**src/rtl/decode_ctrl_stage.sv**
```systemverilog
// Registered instruction decode stage with valid/ready flow control and a mult/div busy window.
// Optional MD_HAZARD_EN: while busy, stall only mult/div and readers of the pending mult/div rd.
module decode_ctrl_stage #(
  parameter int DATA_W    = 32,
  parameter int MD_CYCLES = 32
) (
  input  logic              clock,
  input  logic              reset,
  input  logic              in_valid,
  output logic              in_ready,
  input  logic [31:0]       instr,
  input  logic              flush,
  output logic              out_valid,
  input  logic              out_ready,
  output logic              jump,
  output logic              j2,
  output logic              bne,
  output logic              blt,
  output logic              bex,
  output logic              weDM,
  output logic              weReg,
  output logic              weRegDM,
  output logic              ALUop,
  output logic              immediate,
  output logic              weStatus,
  output logic              weReturn,
  output logic              mult_or_div,
  output logic              illegal,
  output logic [4:0]        rd,
  output logic [4:0]        rs,
  output logic [4:0]        rt,
  output logic [4:0]        alu_op,
  output logic [DATA_W-1:0] imm_ext,
  output logic [DATA_W-1:0] target_ext,
  output logic              md_busy
);

  typedef enum logic [4:0] {
    OP_ALU  = 5'd0,
    OP_J    = 5'd1,
    OP_BNE  = 5'd2,
    OP_JAL  = 5'd3,
    OP_JR   = 5'd4,
    OP_ADDI = 5'd5,
    OP_BLT  = 5'd6,
    OP_SW   = 5'd7,
    OP_LW   = 5'd8,
    OP_SETX = 5'd9,
    OP_BEX  = 5'd10
  } opcode_e;

  localparam logic [4:0] SUB_MULT = 5'd6;
  localparam logic [4:0] SUB_DIV  = 5'd7;
  localparam logic [7:0] MD_LOAD  = 8'(MD_CYCLES);

  typedef struct packed {
    logic jump;
    logic j2;
    logic bne;
    logic blt;
    logic bex;
    logic weDM;
    logic weReg;
    logic weRegDM;
    logic ALUop;
    logic immediate;
    logic weStatus;
    logic weReturn;
    logic mult_or_div;
    logic illegal;
  } ctrl_t;

  logic [4:0]        op;
  ctrl_t             ctrl_d, ctrl_q;
  logic [4:0]        rd_q, rs_q, rt_q, alu_op_q;
  logic [DATA_W-1:0] imm_d, imm_q, tgt_d, tgt_q;
  logic              out_valid_q;
  logic [7:0]        md_cnt_q;
  logic              stall, accept, out_hs;

  assign op    = instr[31:27];
  assign imm_d = {{(DATA_W-17){instr[16]}}, instr[16:0]};
  assign tgt_d = {{(DATA_W-27){1'b0}}, instr[26:0]};

  always_comb begin
    ctrl_d = '0;
    case (op)
      OP_ALU: begin
        ctrl_d.ALUop       = 1'b1;
        ctrl_d.weReg       = 1'b1;
        ctrl_d.weStatus    = 1'b1;
        ctrl_d.mult_or_div = (instr[6:2] == SUB_MULT) || (instr[6:2] == SUB_DIV);
      end
      OP_J:    ctrl_d.jump = 1'b1;
      OP_BNE:  begin ctrl_d.bne = 1'b1; ctrl_d.immediate = 1'b1; end
      OP_JAL:  begin ctrl_d.jump = 1'b1; ctrl_d.weReg = 1'b1; ctrl_d.weReturn = 1'b1; end
      OP_JR:   begin ctrl_d.jump = 1'b1; ctrl_d.j2 = 1'b1; end
      OP_ADDI: begin ctrl_d.weReg = 1'b1; ctrl_d.immediate = 1'b1; ctrl_d.weStatus = 1'b1; end
      OP_BLT:  begin ctrl_d.blt = 1'b1; ctrl_d.immediate = 1'b1; end
      OP_SW:   begin ctrl_d.weDM = 1'b1; ctrl_d.immediate = 1'b1; end
      OP_LW:   begin ctrl_d.weReg = 1'b1; ctrl_d.weRegDM = 1'b1; ctrl_d.immediate = 1'b1; end
      OP_SETX: begin ctrl_d.weReg = 1'b1; ctrl_d.weStatus = 1'b1; end
      OP_BEX:  ctrl_d.bex = 1'b1;
      default: ctrl_d.illegal = 1'b1;
    endcase
  end

  assign md_busy = (md_cnt_q != '0);

`ifdef MD_HAZARD_EN
  logic [4:0] md_rd_q;
  logic       src_hit;

  // Register 0 is hardwired, so a pending write to it never creates a dependency.
  always_comb begin
    src_hit = 1'b0;
    case (op)
      OP_ALU:                src_hit = (instr[21:17] == md_rd_q) || (instr[16:12] == md_rd_q);
      OP_ADDI, OP_LW:        src_hit = (instr[21:17] == md_rd_q);
      OP_SW, OP_BNE, OP_BLT: src_hit = (instr[26:22] == md_rd_q) || (instr[21:17] == md_rd_q);
      OP_JR:                 src_hit = (instr[26:22] == md_rd_q);
      OP_BEX:                src_hit = (md_rd_q == 5'd30);
      default:               src_hit = 1'b0;
    endcase
  end

  assign stall = md_busy & (ctrl_d.mult_or_div | (src_hit & (md_rd_q != '0)));
`else
  assign stall = md_busy;
`endif

  assign in_ready = ~reset & ~flush & (~out_valid_q | out_ready) & ~stall;
  assign accept   = in_valid & in_ready;
  assign out_hs   = out_valid_q & out_ready;

  always_ff @(posedge clock or posedge reset) begin
    if (reset) begin
      out_valid_q <= 1'b0;
      ctrl_q      <= '0;
      rd_q        <= '0;
      rs_q        <= '0;
      rt_q        <= '0;
      alu_op_q    <= '0;
      imm_q       <= '0;
      tgt_q       <= '0;
      md_cnt_q    <= '0;
`ifdef MD_HAZARD_EN
      md_rd_q     <= '0;
`endif
    end else begin
      if (flush)       out_valid_q <= 1'b0;
      else if (accept) out_valid_q <= 1'b1;
      else if (out_hs) out_valid_q <= 1'b0;

      if (accept) begin
        ctrl_q   <= ctrl_d;
        rd_q     <= instr[26:22];
        rs_q     <= instr[21:17];
        rt_q     <= instr[16:12];
        alu_op_q <= instr[6:2];
        imm_q    <= imm_d;
        tgt_q    <= tgt_d;
      end

      // The busy window starts when execute takes the mult/div, not when decode accepts it.
      if (out_hs && ctrl_q.mult_or_div) begin
        md_cnt_q <= MD_LOAD;
`ifdef MD_HAZARD_EN
        md_rd_q  <= rd_q;
`endif
      end else if (md_cnt_q != '0) begin
        md_cnt_q <= md_cnt_q - 8'd1;
      end
    end
  end

  assign out_valid = out_valid_q;
  assign {jump, j2, bne, blt, bex, weDM, weReg, weRegDM, ALUop, immediate,
          weStatus, weReturn, mult_or_div, illegal} = ctrl_q;
  assign rd         = rd_q;
  assign rs         = rs_q;
  assign rt         = rt_q;
  assign alu_op     = alu_op_q;
  assign imm_ext    = imm_q;
  assign target_ext = tgt_q;

endmodule

```
**config.mk**
```make
export PLATFORM = ihp-sg13g2
export DESIGN_NAME = decode_ctrl_stage
export DESIGN_NICKNAME = d
export VERILOG_FILES = /design/src/rtl/decode_ctrl_stage.sv
export SDC_FILE = /design/constraint.sdc
export NUM_CORES = 1
export LEC_CHECK = 0
export BUFFER_PORTS_ARGS = -buffer_cell sg13g2_buf_2
export CORE_ASPECT_RATIO = 0.6
export CORE_MARGIN = 22
export CORE_UTILIZATION = 41
export DETAILED_ROUTE_END_ITERATION = 12
export PLACE_DENSITY = 0.72
export SLEW_MARGIN = 25
export SYNTH_ARGS = -nofsm -noshare
export SYNTH_HDL_FRONTEND = slang
export SYNTH_SLANG_ARGS = --single-unit
```
**constraint.sdc**
```tcl
create_clock -name clock -period 1.5 [get_ports clock]
set_input_delay 0 -clock clock [delete_from_list [all_inputs] [get_ports clock]]
set_output_delay 0 -clock clock [all_outputs]
set_load 0.03 [all_outputs]
```
* After elaboration in Yosys (flattened, before gate mapping)
Index checks and enable logic that the tools add are counted.
** Word-level totals
- Flip-flop bits (word level) :: 87
- Latch bits :: 0
- Memory bits (writable) :: 0
- Memory bits (read-only) :: 0
- Bits of input ports :: 37
- Output and inout port bits :: 101
- Logic and storage cells :: 75
- Memories kept :: 0
** Operators by class
- $add $sub $neg :: 1
- Multiply operators :: 0
- Divide/modulo/power cells :: 0
- Order comparisons :: 0
- Equality and inequality tests :: 12
- Shift-type cells :: 0
- Muxes and demuxes :: 19
- Bitwise logic cells :: 10
- Reduce and logical (&&, ||, !) cells :: 11
** Operator list (count)
- $eq 5x3->1 const B :: 6
- $mux 1 :: 17
- $mux 8 :: 2
- $eq 5x4->1 const B :: 3
- $reduce_or 11->1 :: 1
- $eq 5x2->1 const B :: 2
- $reduce_or 5->1 :: 2
- $reduce_bool 8->1 :: 1
- $sub 8x1->8 const B :: 1
- $reduce_or 3->1 :: 2
- $and 1x1->1 :: 5
- $eq 5x1->1 const B :: 1
- $logic_not 5->1 :: 1
- $not 1->1 :: 4
- $reduce_bool 3->1 :: 1
- $reduce_bool 2->1 :: 1
- $logic_and 1x1->1 :: 1
- $logic_or 1x1->1 :: 1
- $or 1x1->1 :: 1

* Logic depth before layout (Yosys ltp)
Gate-level depths: netlist of the first run.
- Word-level depth :: 7
- Mapped depth :: 6
- Depth with buffers taken out :: 5

* Worst setup path after synthesis of the first run
No wires, ideal clock.
- Path kind :: flip-flop to flip-flop
- Start :: register md_cnt_q[0]
- End :: register tgt_q[16] (netlist: target_ext[16])
- Library setup time :: 0.122 ns
- Arrival time :: 0.982 ns
- Required time :: 1.378 ns
- Setup slack :: 0.396 ns
- Stages on the path, launching flop included :: 7
- Path buffers :: 2
- Clock period less this slack :: 1.104 ns
- Cell sequence :: dfrbpq_1 nor4_2 and2_2 nand3_1 buf_4 buf_16 mux2_1
** On the way
- Word-level cells in the longest chain between the ends :: 4
** Ends and longest elaborated chain
- from (decl) :: line 78 : logic [7:0] md_cnt_q;
- from (signal assigned) :: line 172 : md_cnt_q <= md_cnt_q - 8'd1;
- $reduce_bool 8->1 :: line 108 : assign md_busy = (md_cnt_q != '0);
- $not 1->1 :: line 132 : assign in_ready = ~reset & ~flush & (~out_valid_q | out_ready) & ~stall;
- $and 1x1->1 :: line 132
- $and 1x1->1 :: line 133 : assign accept = in_valid & in_ready;
- to (signal assigned) :: line 162 : tgt_q <= tgt_d;
- to (decl) :: line 76 : logic [DATA_W-1:0] imm_d, imm_q, tgt_d, tgt_q;
Every way passes these cells.
A chain may end at the register's enable or synchronous reset.

* Worst setup path in the final report of the first run
- Start :: register md_cnt_q[0]
- End :: register rd_q[4] (netlist: rd[4])
** On the way
- Word-level cells in the longest chain between the ends :: 4
** Ends and longest elaborated chain
- $reduce_bool 8->1 :: line 108
- $not 1->1 :: line 132
- $and 1x1->1 :: line 132
- $and 1x1->1 :: line 133
- to (signal assigned) :: line 157 : rd_q <= instr[26:22];
- to (decl) :: line 75 : logic [4:0] rd_q, rs_q, rt_q, alu_op_q;
Every way passes these cells.

==> metrics, run 1 <==
status finished, final reports clean; path depth of the worst reg2reg path 6; crit path from md_cnt_q[0]; GRT Metal4 Usage 0; ys flop type dfrbpq_1; Max stage delay on crit path 230 ps; most frequent cells in the layout buf_2 (136), dfrbpq_1 (50), mux2_1 (43); internal power 2.09 mW; Initial Utilization 0.423; # IOs 138; Std-Cell Rows 21; clock tree root buffer cell buf_4; combinational power share 0.059; Antenna Cells 0; Mapped Area 4540 um^2; Pleak 347 nW; commonest non-fill, non-tap cell in the layout buf_2; max-fanout violation count 0; DR vias/cell 5.05; final hold violation count 0; Ys Warns 1; fin. max-slew vios 0; area share of the largest cell type after synthesis 0.539; cell taking the most area after synthesis dfrbpq_1; GRT Util Overall 0.0625; largest cells by area after synthesis dfrbpq_1 (54%), mux2_1 (17%), buf_1 (9.6%); r2r setup slk 200 ps; period utilisation layout 0.867; wire length per cell 28.3 um; Metal3 usage in global routing 0.0973; Yosys reg bits 50; reg2reg end rd[4]; unrepaired setup endpoints after global routing false; post-CTS sizing 0; switching power 0.349 mW; Slew headroom 0.907; Worst EP arrival 1420 ps; worst skew pair latency 240 ps; filler instances 574; vias in the first global route 2,039; Post-Route WL 10,400 um; Worst setup EP type register; Final Core Density 0.555; r2r startpoint md_cnt_q[0]; Net count, final 400; die area 22,600 um^2; switch share 0.143; CTS tree done; Metal2 Track Usage GR 0.160; maximum vdd drop 3080 uV; P&R area growth vs syn 31.2%; IO Port Bufs 132; routed vias 1,854; Clk pwr share 0.214; DRT Pass-1 Iters 4; critical-path cell list nor4_2, and2_2, nand3_1, buf_4, buf_2, mux2_1; DP HPWL 8080 um; setup_tns 0 ps; Antenna Nets Post-Route 0; Max FO, Critical Path 8; Worst Hold Class input pin to register; H-tree depth 3; Max stage delay cell, worst path dfrbpq_1; share of post-route cells with drive strength above 1 0.409; CP Class register to register; CTS Buf Count 9; DRC errors left 0; Clock Skews 7.96 ps; cell count after synthesis 231; Achievable Freq 0.769 GHz; DIE HEIGHT 126 um; Distinct cells, synth 26; antenna violations before repair 0; Critical Path RT 1620 ps; critical path capture point rd[4]; RD Place Congestion 0.559; Starting DRT DRC Count 80; core area 10,700 um^2; crit path launch type register; Syn Area/Cell 19.7 um^2; Finished Cell Area 5960 um^2; Power Density 409 nW/um^2; Longest Clk Path Bufs 2; Post CTS Setup Buffer Count 0; # setup viols final 0; Reg clk slew, reported paths 50 ps; worst slack, placed 213 ps; GRT Max-Usage Layer Metal2; global-route wire length before repair 15,200 um; fin crit period 1300 ps; # Taps 0; largest net degree at the start of global routing 9; Reg power frac 0.727; total grt overflow 0; Worst-Margin Slew 234 ps; placed cell area 5310 um^2; Worst Slack Setup Final 200 ps; die width 180 um; WHS 27.4 ps; post-synthesis sequential area ratio 0.539; max-cap violation count 0; clk sinks 50
-- cells by family (layout without fill, tap and decap cells) --
| kind of cell | count (synthesis) | in the layout | share of synthesized area |
|---|---|---|---|
| buffers and inverters | 70 | 202 | 0.145 |
| DFF | 50 | 50 | 0.539 |
| and+or+nand+nor | 49 | 49 | 0.102 |
| muxes | 43 | 43 | 0.172 |
| AOI/OAI and AO/OA | 15 | 15 | 0.0308 |
| xor gates and xnor gates | 3 | 3 | 0.00958 |
| other | 1 | 5 | 0.00160 |
-- layer usage --
layer,wire [um],up-vias,part of all wire
Metal2,5950,832,0.57
Metal5,0,-,0
Metal3,4420,8,0.43
Metal1,-,1014,-
Metal4,28,0,0.0027
-- worst min-delay path by stage --
stage                     slack [ps]  cells after the start         to  startpoint
after floorplan                   80                      1  out_valid       flush
after global placement           160                      2  out_valid       flush
after detailed placement         160                      2  out_valid       flush
after CTS                         20                      3   weStatus   instr[31]
after global routing              10                      3   weStatus   instr[31]
final                             30                      3   weStatus   instr[31]
-- what timing repair did --
| action | 4_1_cts | 5_1_grt |
|---|---|---|
| setup endpoints to repair | 0 | 0 |
| hold buffers | 30 | 0 |
| hold endpoints to repair | 29 | 0 |
-- critical path: cells and delay by family, from the launching register on --
kind	cells	cell delay, ps
flip-flops	1	230
AND/OR/NAND/NOR	3	510
buffers and inverters	2	280
multiplexers	1	150
-- Yosys cell counts, drive strengths merged, types with 2 or more instances --
cell    count
buf        65
dfrbpq     50
mux2       43
nor2       15
a21oi       7
o21ai       7
nand2       6
nand2b      6
inv         5
or3         5
and2        3
nor2b       3
nor3        3
nor4        2
or2         2
xnor2       2
-- state kept, by name, summed over array words and instances, names as in the netlist, 2 cells and up --
name        cells
rd              5
md_cnt_q        8
rs              4
rt              4
target_ext      2
alu_op          4
imm_ext         8
-- power groups by stage --
| stage | logic [mW] | clock network (mW) | registers, mW |
|---|---|---|---|
| 2_1_floorplan | 0.0467 | 0 | 1.80 |
| 3_3_place_gp | 0.0925 | 0 | 1.80 |
| 3_5_place_dp | 0.0938 | 0 | 1.80 |
| 4_1_cts | 0.143 | 0.537 | 1.77 |
| 5_1_grt | 0.155 | 0.592 | 1.77 |
| 6_report | 0.143 | 0.521 | 1.77 |
-- cell type report --
type	instances	area, um^2	area share
clock buffers	9	131	0.0219
clock inverters	6	32.7	0.00548
inverters	5	27.2	0.00457
multi-input cells	110	1430	0.240
flip-flops and latches	50	2450	0.411
tie cells	5	36.3	0.00609
repair buffers	182	1850	0.311
-- stage by stage --
stage | std cells | power [mW]
final | 367 | 2.44
after global routing | 367 | 2.52
after CTS | 367 | 2.45
after detailed placement | 322 | 1.89
after global placement | 322 | 1.89
after floorplan | 235 | 1.85
Power figures use the tool's default switching activity.
==> run 2, diff against run 1 <==
--- a/config.mk
+++ b/config.mk
@@ -8,9 +8,9 @@
 export BUFFER_PORTS_ARGS = -buffer_cell sg13g2_buf_2
 export CORE_ASPECT_RATIO = 0.6
 export CORE_MARGIN = 22
-export CORE_UTILIZATION = 41
+export CORE_UTILIZATION = 45
 export DETAILED_ROUTE_END_ITERATION = 12
-export PLACE_DENSITY = 0.72
+export PLACE_DENSITY = 0.78
 export SLEW_MARGIN = 25
 export SYNTH_ARGS = -nofsm -noshare
 export SYNTH_HDL_FRONTEND = slang
==> constraint.sdc (replaced) <==
create_clock -name clock -period 1.25 [get_ports clock]
set_input_delay 0 -clock clock [delete_from_list [all_inputs] [get_ports clock]]
set_output_delay 0 -clock clock [all_outputs]
set_load 0.03 [all_outputs]
==> run 2 against run 1 <==
Clock-buffer cell count unchanged. Highest routed layer unchanged. Clock skew down 2.6 ps. Utilization up 6.2 points. Clock power up 19%. Via count grew 3.9%. Die area down 6.3%. Non-clock buffer count grew 9. Routed wire length is 4.4% higher.
==> metrics, run 2 (synthesis results as in run 1) <==
Max FO, Critical Path 7; fin. max-slew vios 0; crit path from md_cnt_q[3]; H-tree depth 3; path depth of the worst reg2reg path 6; die width 174 um; IO Port Bufs 132; Metal2 Track Usage GR 0.167; Worst Hold Class input pin to register; commonest non-fill, non-tap cell in the layout buf_2; max-fanout violation count 0; status finished, final reports clean; DP HPWL 8420 um; GRT Max-Usage Layer Metal2; P&R area growth vs syn 33.0%; core area 9800 um^2; hold path depth 3; die area 21,200 um^2; GRT Util Overall 0.0685; final hold violation count 0; largest net degree at the start of global routing 9; Clock Skews 5.34 ps; # setup viols final 0; reg2reg end rd[4]; Std-Cell Rows 20; HP Start instr[31]; vias in the first global route 2,073; Slew headroom 0.913; period utilisation layout 0.954; critical-path cell list nor4_2, and2_2, nand3_1, buf_8, buf_2, mux2_1; wire length per cell 28.9 um; DRC errors left 0; DR vias/cell 5.13; Max stage delay cell, worst path dfrbpq_1; Metal3 usage in global routing 0.115; DRT Pass-1 Iters 4; DIE HEIGHT 122 um; RD Place Congestion 0.596; global-route wire length before repair 15,500 um; r2r setup slk 60 ps; Hold Path End weStatus; Worst EP arrival 1310 ps; crit path launch type register; Worst setup EP type register; GRT Metal4 Usage 0; r2r startpoint md_cnt_q[3]; Pleak 278 nW; Max stage delay on crit path 220 ps; Reg clk slew, reported paths 50 ps; CP Class register to register; Antenna Nets Post-Route 0; Worst-Margin Slew 218 ps; Starting DRT DRC Count 71; max-cap violation count 0; share of post-route cells with drive strength above 1 0.410; worst skew pair latency 230 ps; most frequent cells in the layout buf_2 (137), dfrbpq_1 (49), mux2_1 (43); # Taps 0; Initial Utilization 0.464; Longest Clk Path Bufs 2; CTS tree done; Critical Path RT 1360 ps; Post-Route WL 10,900 um; antenna violations before repair 0; clock tree root buffer cell buf_4; Final Core Density 0.617; Achievable Freq 0.838 GHz; Antenna Cells 0; CTS Buf Count 9; Net count, final 409; Power Density 483 nW/um^2; fin crit period 1190 ps; routed vias 1,927; # IOs 138; total grt overflow 0; clk sinks 50; maximum vdd drop 4580 uV; WHS 42.1 ps
## run 2: cell count changes in the layout (fill, tap and decap cells not counted), sizes merged
cell / delta
buf: +10
dlygate4sd3: -1
## run 2: final cells by class
cell class / count / area (um^2)
clock inverters: 6 / 32.7
clock buffers: 9 / 131
flip-flops and latches: 50 / 2450
inverters: 5 / 27.2
fillers: 513 / 3760
repair buffers: 191 / 1940
multi-input cells: 110 / 1430
tie cells: 5 / 36.3
## run 2: how the worst max path moves through the flow
stage               slack [ps]        endpoint  cells past startpoint
floorplan                  150  target_ext[16]                      6
global placement            80           rt[2]                      6
detailed placement          10           rs[3]                      6
CTS                          3           rs[3]                      6
global route               -10           rs[3]                      6
finish                      60           rd[4]                      6
## run 2: what timing repair did
item                                    CTS  global route
pin swaps                                 1             3
resized for setup                         0             3
setup buffers                             0             7
endpoints found under the setup margin    3            31
hold buffers                             29             0
endpoints found under the hold margin    28             0
## run 2: layer usage
layer   part of all wire  wire (um)  vias to the layer above
Metal4            0.0024         26                        0
Metal5                 0          0                        -
Metal2              0.55       5950                      880
Metal3              0.45       4880                        9
Metal1                 -          -                     1038
## run 2: worst max-delay path: cells and delay by family (launching register included)
family,cells,cell delay (ps)
buf+inv,2,240
flops,1,220
mux,1,150
simple gates,3,470
## run 2: stage by stage
step | instances | total power, mW | worst slack (ps) | instance area, um^2 | TNS (ps)
after global routing | 376 | 3.01 | -12.3 | 6040 | -51.5
after floorplan | 235 | 2.21 | 146 | 4570 | 0
after detailed placement | 325 | 2.27 | 10.0 | 5340 | 0
after global placement | 325 | 2.27 | 82.8 | 5340 | 0
after CTS | 369 | 2.94 | 3.13 | 5970 | 0
final | 376 | 2.92 | 57.0 | 6040 | 0
## run 2: report_power, final
part	internal (mW)	switching [mW]
clock	0.279	0.339
combinational	0.0975	0.0728
sequential	2.13	0
total	2.51	0.412
==> run 3, diff against run 2 <==
--- a/config.mk
+++ b/config.mk
@@ -11,6 +11,7 @@
 export CORE_UTILIZATION = 45
 export DETAILED_ROUTE_END_ITERATION = 12
 export PLACE_DENSITY = 0.78
+export RECOVER_POWER = 50
 export SLEW_MARGIN = 25
 export SYNTH_ARGS = -nofsm -noshare
 export SYNTH_HDL_FRONTEND = slang
==> run 3 against run 2 <==
Maximum frequency down 0.19%. Critical endpoint unchanged. Largest power group unchanged. Sequential cell count stayed put. Clock-buffer cell count unchanged. Largest cell class unchanged.
==> metrics, run 3 (synthesis results as in run 1) <==
status finished, final reports clean; Max stage delay on crit path 220 ps; CP Class register to register; P&R area growth vs syn 31.1%; Worst Hold Class input pin to register; Achievable Freq 0.837 GHz; placed cell area 5340 um^2; most frequent cells in the layout buf_2 (90), buf_1 (68), dfrbpq_1 (49); worst skew pair latency 230 ps; Std-Cell Rows 20; # setup viols final 0; Starting DRT DRC Count 84; clk sinks 50; H-tree depth 3; GRT Util Overall 0.0685; worst slack, placed 10.0 ps; CTS tree done; routed vias 1,935; critical-path cell list nor4_2, and2_2, nand3_1, buf_8, buf_2, mux2_1; die area 21,200 um^2; Worst Slack Setup Final 54.7 ps; # IOs 138; # Taps 0; period utilisation layout 0.956; maximum vdd drop 4490 uV; fin crit period 1200 ps; Slew headroom 0.913; Worst-Margin Slew 218 ps; Finished Cell Area 5960 um^2; share of post-route cells with drive strength above 1 0.285; Pleak 278 nW; Post-Route WL 10,800 um; core area 9800 um^2; Reg clk slew, reported paths 50 ps; total grt overflow 0; wire length per cell 28.8 um; vias in the first global route 2,073; commonest non-fill, non-tap cell in the layout buf_2; DIE HEIGHT 122 um; CTS Buf Count 9; clock tree root buffer cell buf_4; DP HPWL 8420 um; DRC errors left 0; Net count, final 409; IO Port Bufs 132; final hold violation count 0; Longest Clk Path Bufs 2; Critical Path RT 1360 ps; Clock Skews 5.31 ps; DR vias/cell 5.15; DRT Pass-1 Iters 4; Antenna Nets Post-Route 0; crit path launch type register; antenna violations before repair 0; Antenna Cells 0; largest net degree at the start of global routing 9; global-route wire length before repair 15,500 um; max-cap violation count 0; RD Place Congestion 0.596; Power Density 489 nW/um^2; Worst EP arrival 1310 ps; Initial Utilization 0.464; max-fanout violation count 0; fin. max-slew vios 0; Max stage delay cell, worst path dfrbpq_1; die width 174 um; Worst setup EP type register; Max FO, Critical Path 7
[run 3: metal layers]
layer	global-route usage	wire length [um]	up-vias
Metal5	0	0	-
Metal4	0	26	0
Metal3	0.115	4900	9
Metal2	0.167	5920	886
Metal1	-	-	1040
[run 3: final cells by class]
cell class | count | area [um^2]
inverters | 5 | 27.2
tie cells | 5 | 36.3
clock buffers | 9 | 131
clock inverters | 6 | 32.7
flip-flops and latches | 50 | 2450
repair buffers | 191 | 1850
multi-input cells | 110 | 1430
fillers | 528 | 3840
[run 3: path summary, 6_finish.rpt]
| path | depth (start not counted) | to | start | slack, ps |
|---|---|---|---|---|
| worst max-delay path | 6 | rd[4] | md_cnt_q[3] | 50 |
| worst min-delay path | 3 | weStatus | instr[31] | 50 |
| worst max register to register | 6 | rd[4] | md_cnt_q[3] | 50 |
| worst min register to register | 1 | bex | bex | 320 |
| max in group asynchronous | 4 | rd[3] | reset | 640 |
| min in group asynchronous | 2 | target_ext[16] | reset | 70 |
[run 3: metrics by stage]
step | power, mW | hold slack [ps] | setup TNS (ps) | std cells | utilization
after floorplan | 2.21 | 81.3 | 0 | 235 | -
after global placement | 2.27 | 160 | 0 | 325 | 0.545
after detailed placement | 2.27 | 156 | 0 | 325 | 0.545
after CTS | 2.94 | 36.2 | 0 | 369 | 0.610
after global routing | 3.00 | 41.2 | -51.4 | 376 | 0.608
final | 2.92 | 48.9 | 0 | 376 | 0.608
[run 3: what timing repair did]
action                                  in CTS  in global routing
cloned                                       0                  0
resized for setup                            0                  3
endpoints found under the hold margin       28                  0
pin swaps                                    1                  3
hold buffers                                29                  0
setup buffers                                0                  7
endpoints found under the setup margin       3                 31
[run 3: where the power goes]
group | internal [mW] | switching, mW
Sequential | 2.13 | 0
Combinational | 0.0968 | 0.0726
Clock | 0.279 | 0.338
Total | 2.50 | 0.411
[run 3: critical path, delay by kind of cell (launching register included)]
kind | cells | cell delay [ps]
mux | 1 | 150
simple gates | 3 | 470
buf+inv | 2 | 240
flops | 1 | 220
